[src/rtl/vga_fb_arbiter.sv]
// ---------------------------------------------------------------------------
// vga_fb_arbiter
//
// Shares one single-port synchronous framebuffer SRAM (160x120, 8 bpp RGB332)
// between display scan-out and a pixel-writer port. Each framebuffer pixel
// covers a 4x4 block of the 640x480 display, so scan-out needs one SRAM read
// every 4 clocks during active lines. Every other SRAM cycle goes to the
// writer.
//
// Ports
//   clk_25     in   pixel clock
//   reset_n    in   synchronous active-low reset
//   h_count    in   [9:0]  horizontal counter from the timing generator
//   v_count    in   [9:0]  vertical counter from the timing generator
//   wr_req     in   writer request; wr_addr/wr_data stable until wr_ack
//   wr_addr    in   [14:0] framebuffer word address (y*160+x)
//   wr_data    in   [7:0]  pixel value
//   wr_ack     out  one-cycle completion pulse
//   wr_err     out  valid with wr_ack; 1 = address out of range, not written
//   mem_en     out  SRAM enable (combinational)
//   mem_we     out  SRAM write enable (combinational)
//   mem_addr   out  [14:0] SRAM address (combinational)
//   mem_wdata  out  [7:0]  SRAM write data (combinational)
//   mem_rdata  in   [7:0]  SRAM read data, valid the cycle after the read
//   pixel_out  out  [7:0]  registered display pixel, 0 outside active video
// ---------------------------------------------------------------------------
module vga_fb_arbiter #(
  parameter int H_ACT_START   = 160,
  parameter int V_ACT_START   = 41,
  parameter int FB_W          = 160,
  parameter int FB_WORDS      = 19200,
  parameter bit WR_ONLY_BLANK = 1'b0
) (
  input  logic        clk_25,
  input  logic        reset_n,
  input  logic [9:0]  h_count,
  input  logic [9:0]  v_count,
  input  logic        wr_req,
  input  logic [14:0] wr_addr,
  input  logic [7:0]  wr_data,
  output logic        wr_ack,
  output logic        wr_err,
  output logic        mem_en,
  output logic        mem_we,
  output logic [14:0] mem_addr,
  output logic [7:0]  mem_wdata,
  input  logic [7:0]  mem_rdata,
  output logic [7:0]  pixel_out
);

  localparam int FB_H = FB_WORDS / FB_W;

  // Active video window on the display counters.
  localparam logic [9:0] V_FIRST = 10'(V_ACT_START);
  localparam logic [9:0] V_LAST  = 10'(V_ACT_START + 4 * FB_H - 1);
  localparam logic [9:0] H_FIRST = 10'(H_ACT_START);
  localparam logic [9:0] H_LAST  = 10'(H_ACT_START + 4 * FB_W - 1);

  // Fetches run 4 clocks ahead of display so the word is in fetch_buf
  // before its 4-pixel block starts.
  localparam logic [9:0] SLOT_FIRST = 10'(H_ACT_START - 4);
  localparam logic [9:0] SLOT_LAST  = 10'(H_ACT_START + 4 * FB_W - 8);
  localparam logic [9:0] CAP_FIRST  = 10'(H_ACT_START - 3);
  localparam logic [9:0] CAP_LAST   = 10'(H_ACT_START + 4 * FB_W - 7);

  localparam logic [14:0] FB_LIMIT = 15'(FB_WORDS);

  typedef enum logic {
    S_IDLE,
    S_ACK
  } wr_state_t;

  wr_state_t r_state;
  wr_state_t w_next;

  logic        r_err;
  logic [7:0]  r_fetch_buf;
  logic [7:0]  r_pixel;

  logic        w_v_act;
  logic        w_h_act;
  logic        w_slot;
  logic        w_capture;
  logic        w_wr_window;
  logic        w_oob;
  logic        w_grant;
  logic [9:0]  w_v_off;
  logic [9:0]  w_h_off;
  logic [14:0] w_fb_y;
  logic [14:0] w_fb_x;
  logic [14:0] w_fetch_addr;

  // Window decode. Out-of-range counter values (h=800, v>=521) fall outside
  // every compare and are naturally inactive.
  assign w_v_act   = (v_count >= V_FIRST) && (v_count <= V_LAST);
  assign w_h_act   = (h_count >= H_FIRST) && (h_count <= H_LAST);
  assign w_slot    = w_v_act && (h_count >= SLOT_FIRST) && (h_count <= SLOT_LAST)
                     && (h_count[1:0] == 2'b00);
  assign w_capture = w_v_act && (h_count >= CAP_FIRST) && (h_count <= CAP_LAST)
                     && (h_count[1:0] == 2'b01);

  // Framebuffer coordinates of the word fetched in this slot.
  assign w_v_off = v_count - V_FIRST;
  assign w_h_off = h_count - SLOT_FIRST;
  assign w_fb_y  = {5'd0, w_v_off} >> 2;
  assign w_fb_x  = {5'd0, w_h_off} >> 2;

  // y*160 as two shifts; the framebuffer row pitch is fixed at 160 words.
  assign w_fetch_addr = (w_fb_y << 7) + (w_fb_y << 5) + w_fb_x;

  assign w_wr_window = !WR_ONLY_BLANK || !w_v_act;
  assign w_oob       = (wr_addr >= FB_LIMIT);

  // NOTE: every signal driven here gets a default first so no path through
  // the case can leave one unassigned and infer a latch.
  always_comb begin
    w_next    = r_state;
    w_grant   = 1'b0;
    mem_en    = 1'b0;
    mem_we    = 1'b0;
    mem_addr  = '0;
    mem_wdata = '0;

    // Display fetch owns the SRAM in its slot regardless of the writer.
    if (w_slot) begin
      mem_en   = 1'b1;
      mem_addr = w_fetch_addr;
    end

    case (r_state)
      S_IDLE: begin
        // Grant is blocked while reset is asserted so a write presented in
        // the reset cycle never reaches the SRAM; the writer keeps wr_req
        // high and is granted again once reset releases.
        if (wr_req && !w_slot && w_wr_window && reset_n) begin
          w_grant = 1'b1;
          w_next  = S_ACK;
          if (!w_oob) begin
            mem_en    = 1'b1;
            mem_we    = 1'b1;
            mem_addr  = wr_addr;
            mem_wdata = wr_data;
          end
        end
      end
      S_ACK: begin
        w_next = S_IDLE;
      end
      default: begin
        w_next = S_IDLE;
      end
    endcase
  end

  // NOTE: state registers use non-blocking assignments so every flop samples
  // the pre-edge values, independent of block evaluation order.
  always_ff @(posedge clk_25) begin
    if (!reset_n) begin
      r_state     <= S_IDLE;
      r_err       <= 1'b0;
      r_fetch_buf <= '0;
      r_pixel     <= '0;
    end else begin
      r_state <= w_next;
      r_err   <= w_grant && w_oob;

      // Read data from the slot one cycle earlier is valid now.
      if (w_capture) begin
        r_fetch_buf <= mem_rdata;
      end

      // Load a new word at the start of each 4-pixel block and hold it for
      // the other three; blank outside active video.
      if (w_v_act && w_h_act) begin
        if (h_count[1:0] == 2'b00) begin
          r_pixel <= r_fetch_buf;
        end
      end else begin
        r_pixel <= '0;
      end
    end
  end

  assign wr_ack    = (r_state == S_ACK);
  assign wr_err    = r_err;
  assign pixel_out = r_pixel;

endmodule
[config.mk]
export PLATFORM = ihp-sg13g2
export DESIGN_NAME = vga_fb_arbiter
export DESIGN_NICKNAME = d
export VERILOG_FILES = /design/src/rtl/vga_fb_arbiter.sv
export SDC_FILE = /design/constraint.sdc
export NUM_CORES = 1
export LEC_CHECK = 0
export BUFFER_PORTS_ARGS = -buffer_cell sg13g2_buf_2
export CAP_MARGIN = 20
export CORE_MARGIN = 22
export CORE_UTILIZATION = 58
export CTS_CLUSTER_DIAMETER = 60
export DETAILED_ROUTE_END_ITERATION = 7
export PLACE_DENSITY = 0.88
export SYNTH_ARGS = -nofsm -noshare
export SYNTH_HDL_FRONTEND = slang
export SYNTH_SLANG_ARGS = --single-unit
export TNS_END_PERCENT = 10
[constraint.sdc]
create_clock -name clk_25 -period 3.29 [get_ports clk_25]
set_input_delay 0.4935 -clock clk_25 [delete_from_list [all_inputs] [get_ports clk_25]]
set_output_delay 0.4935 -clock clk_25 [all_outputs]
set_load 0.02 [all_outputs]
### Word level (Yosys, flattened, before mapping)

Cells that the tools add are included.
Widths: inputs -> output; s select.

* equality and inequality tests: 1
* bitwise logic cells: 1
* order comparisons: 9
* reduce and logical (&&, ||, !) cells: 15
* div/mod/pow operators: 0
* shift-type cells: 0
* $mul: 0
* multiplexer cells: 17
* add/subtract/negate cells: 4

Operator list (count)
* $mux 15: 4
* $le 10x10->1 const B: 4
* $ge 10x8->1 const B: 3
* $mux 8: 3
* $add 15x13->15: 1
* $add 15x8->15: 1
* $ge 15x15->1 const B: 1
* $logic_and 1x1->1: 12
* $ge 10x6->1 const B: 1
* $sub 10x6->10 const B: 1
* $sub 10x8->10 const B: 1
* $mux 1: 9
* $eq 2x1->1 const B: 1
* $logic_not 2->1: 1
* $pmux 1 s2: 1
* $reduce_and 2->1: 1
* $logic_not 1->1: 1
* $not 1->1: 1

* output and inout port bits: 35
* latch bits: 0
* logic and storage cells: 51
* memories: 0
* RAM bits: 0
* input port bits: 54
* ROM bits: 0
* register bits: 18

### Logic depth before layout (Yosys ltp)

* word-level depth: 11
* gate-level depth with buffers: 15
* depth with buffers taken out: 10

### Least setup slack after synthesis

No wires, ideal clock.

* path kind: in2out
* from: in v_count[2]
* to: out mem_addr[10]
* arrival: 2.055 ns
* path slack: 0.742 ns
* path buffers: 5
* stages on the path: 15
* data required time: 2.796 ns
* path through: buf_8 -> or4_1 -> and3_1 -> buf_4 -> or4_1 -> mux2_1 -> nand3_1 -> or2_2 -> buf_8 -> and4_2 -> and2_1 -> buf_8 -> buf_8 -> nand2_1 -> o21ai_1

* longest elaborated chain between the ends: 10
* elaborated cells between the ends (all ways): 16
* classes of those cells: add/sub (3); order compare (2); mux (4); reduce/logical (7)

RTL lines
* start: declaration: line 37 `input logic [9:0] v_count,`
* parallel branches: the longest is 9 deep, another holds $add 15x13->15
* $mux 15 *: line 130 `case (r_state)`
* end: declaration: line 45 `output logic [14:0] mem_addr,`

Mark *: on every way between the ends.

### Worst setup path after layout

* from: in v_count[1]
* to: out mem_addr[13]

The elaborated chain is that of the path after synthesis.

==> metrics <==
sw power 0.181 mW; Switching Share 0.286; Endpoint, Worst Hold pixel_out[0]; Arr. time, crit path 2.42 ns; Synth Cell Area 4220 sq um; # H-tree levels 2; Comb pwr share 0.350; I/O pin cnt 89; multi-input logic area 2990 sq um; Starting Density 0.598; wire length on Metal3 4410 um; Max FO, Critical Path 8; CP max stage delay 0.32 ns; routed vias/inst 5.88; fmax 0.344 GHz; share of post-route cells with drive strength above 1 0.226; post-synthesis simple-gate area fraction 0.376; Rows 22; Routed wire per std cell 23.2 um; Detail Placement HPWL 9010 um; drt initial violations 166; Hold WC Path Type register to register; VDD IR-drop max 1030 uV; core box area 7070 sq um; DRT antenna net count 0; initial antenna violation count 0; Max Slew Vio Count 0; Compound-Gate Fraction of Synth Area 0.170; Die Span X 129 um; largest family of logic cells by synthesized area simple AND/OR/NAND/NOR gates; FF-to-FF path depth 3; Yosys top cell by area dfrbpq_1; crit path time final 2.91 ns; Root Driver buf_4; XOR/XNOR Fraction of Synth Area 0.107; drt drc 0; clock sinks 18; post-synthesis instance total 347; DR pass1 iterations 4; die area 16,700 sq um; P_int 0.452 mW; skew final 0.00584 ns; Required @ worst endpoint 2.80 ns; worst skew pair latency 0.18 ns; Clock Tree Buf Depth 2; Overflow after GRT 0; relative max-transition margin 0.821; DP Area 5050 sq um; Resized cells post-CTS 0; Yosys warning count 1; Area Overhead vs Synth 21.5%; hold path depth 2; CTS tree done; routed wl Metal4 426 um; Worst Setup SP v_count[1]; register area 882 sq um; Final setup viols 0; sequential fraction of the synthesis area 0.209; Final Util 0.726; critical path class input port to primary output; Pwr Density 123 nW/um^2; global-route wire length before repair 16,700 um; critical path, cell by cell buf_2 > or3_2 > buf_1 > nor2_1 > nor3_1 > a221oi_1 > nor4_1 > nor4_2 > a221oi_1 > o21ai_1 > nand2b_1 > nand4_1 > buf_2; postcts setup bufs 0; share of Yosys cell area claimed by the top area cell type 0.209; Worst-Margin Slew 0.449 ns; status completed; Hold Buf Count CTS 0; pins over their fanout limit 0; gr usage total 0.0887; Worst R2R Setup Slack 2.66 ns; flops & latches, synth 18; routed wire length 10,700 um; well tap count 0; design area 5130 sq um; cell leakage power 148 nW; clock share of power 0.173; dominant cells by area after synthesis dfrbpq_1 21%, nand2_1 9.3%, xnor2_1 7.6%, o21ai_1 7.1%, mux2_1 5.6%; Metal2 WL 5840 um; worst min-delay path startpoint pixel_out[0]; Final #Nets 515; reg2reg start wr_ack; CP Capture Type primary output; Inserted Clock Buffers 5; Yosys cell types 35; Die Y 129 um; vias in the first global route 2,623; # diodes 0; crit share post-route 0.884; setup TNS 0 ns; Filler Cell Count 362; max cap viols 0; Total Power 0.633 mW; sequential group share of total power 0.477; syn avg cell area 12.2 sq um; final hold violation count 0; clk slew on worst S/H paths 0.04 ns; RSZ-0062 raised after global routing false; post-synthesis mux area share 0.0559; IO buf count 88; largest net degree at the start of global routing 9; Slowest-stage cell, CP a221oi_1; Worst setup SP type input port; via count 2,712; RePlAce Congestion 0.545; Reg2Reg Capture Point wr_err
==> layout make-up <==
cell class              instances  area share
inverters                      12      0.0127
clock inverters                 2     0.00212
flip-flops and latches         18       0.172
clock buffers                   5      0.0141
tie cells                      18      0.0255
multi-input cells             293       0.583
repair buffers                113       0.191
==> kinds of logic after synthesis <==
family	count (synthesis)
other cells	1
flops	18
buf+inv	35
xor+xnor	31
simple gates	177
mux	13
compound gates	72
==> worst max-delay path by stage <==
stage,to,slack (ns),cells after the start
final,mem_addr[13],0.38,13
after detailed placement,mem_addr[13],0.40,13
after global routing,mem_addr[13],0.21,13
after CTS,mem_addr[5],0.40,14
after global placement,mem_addr[13],0.51,13
after floorplan,mem_addr[10],0.74,15
==> registers in the layout, indices dropped and copies added (netlist names) <==
name         cells
pixel_out        8
r_fetch_buf      8
wr_ack           1
wr_err           1
==> per-layer routing <==
| metal | vias up | global-route usage | part of all wire |
|---|---|---|---|
| Metal1 | 1416 | - | - |
| Metal2 | 1214 | 0.242 | 0.55 |
| Metal3 | 82 | 0.127 | 0.41 |
| Metal4 | 0 | 0 | 0.040 |
| Metal5 | - | 0 | 0 |
==> critical path: cells and delay by family <==
kind / cells / cell delay [ns]
buffers and inverters: 3 / 0.33
AOI/OAI and AO/OA: 3 / 0.54
and+or+nand+nor: 7 / 1.05
==> Yosys cell counts <==
cell,n
nand2_1,54
o21ai_1,33
nor2_1,26
a21oi_1,24
xnor2_1,22
and2_1,19
dfrbpq_1,18
mux2_1,13
inv_1,12
buf_1,11
nand3_1,11
nor3_1,11
nor4_1,11
nand2b_1,10
xor2_1,9
a221oi_1,8
nand4_1,6
nor2b_1,6
or2_1,6
buf_8,5
buf_2,4
a21o_1,3
a22oi_1,3
and3_1,3
buf_4,3
nor3_2,3
nand3b_1,2
nor4_2,2
or2_2,2
or4_1,2
a21oi_2,1
and4_2,1
nand2_2,1
or3_2,1
tiehi,1
==> through the flow <==
stage / std cells / worst slack [ns] / hold slack [ns]
final: 461 / 0.381 / 0.297
after global routing: 461 / 0.209 / 0.312
after CTS: 461 / 0.404 / 0.299
after detailed placement: 454 / 0.403 / 0.288
after global placement: 454 / 0.506 / 0.278
after floorplan: 364 / 0.742 / 0.272
==> cell usage in the layout (no fill, tap or decap), types with 14 or more instances in the layout <==
cell type and count:
buf_2 88, xnor2_1 22, o21ai_1 33, buf_1 25, and2_1 19, inv_1 14
a21oi_1 24, tiehi 18, dfrbpq_1 18, nand2_1 54, nor2_1 26
==> power groups by stage <==
stage	Combinational (mW)	Clock, mW	Sequential [mW]
global placement	0.211	0	0.305
floorplan	0.154	0	0.306
global route	0.243	0.122	0.302
detailed placement	0.218	0	0.305
CTS	0.219	0.110	0.302
finish	0.222	0.109	0.302
(Power assumes the default switching activity.)
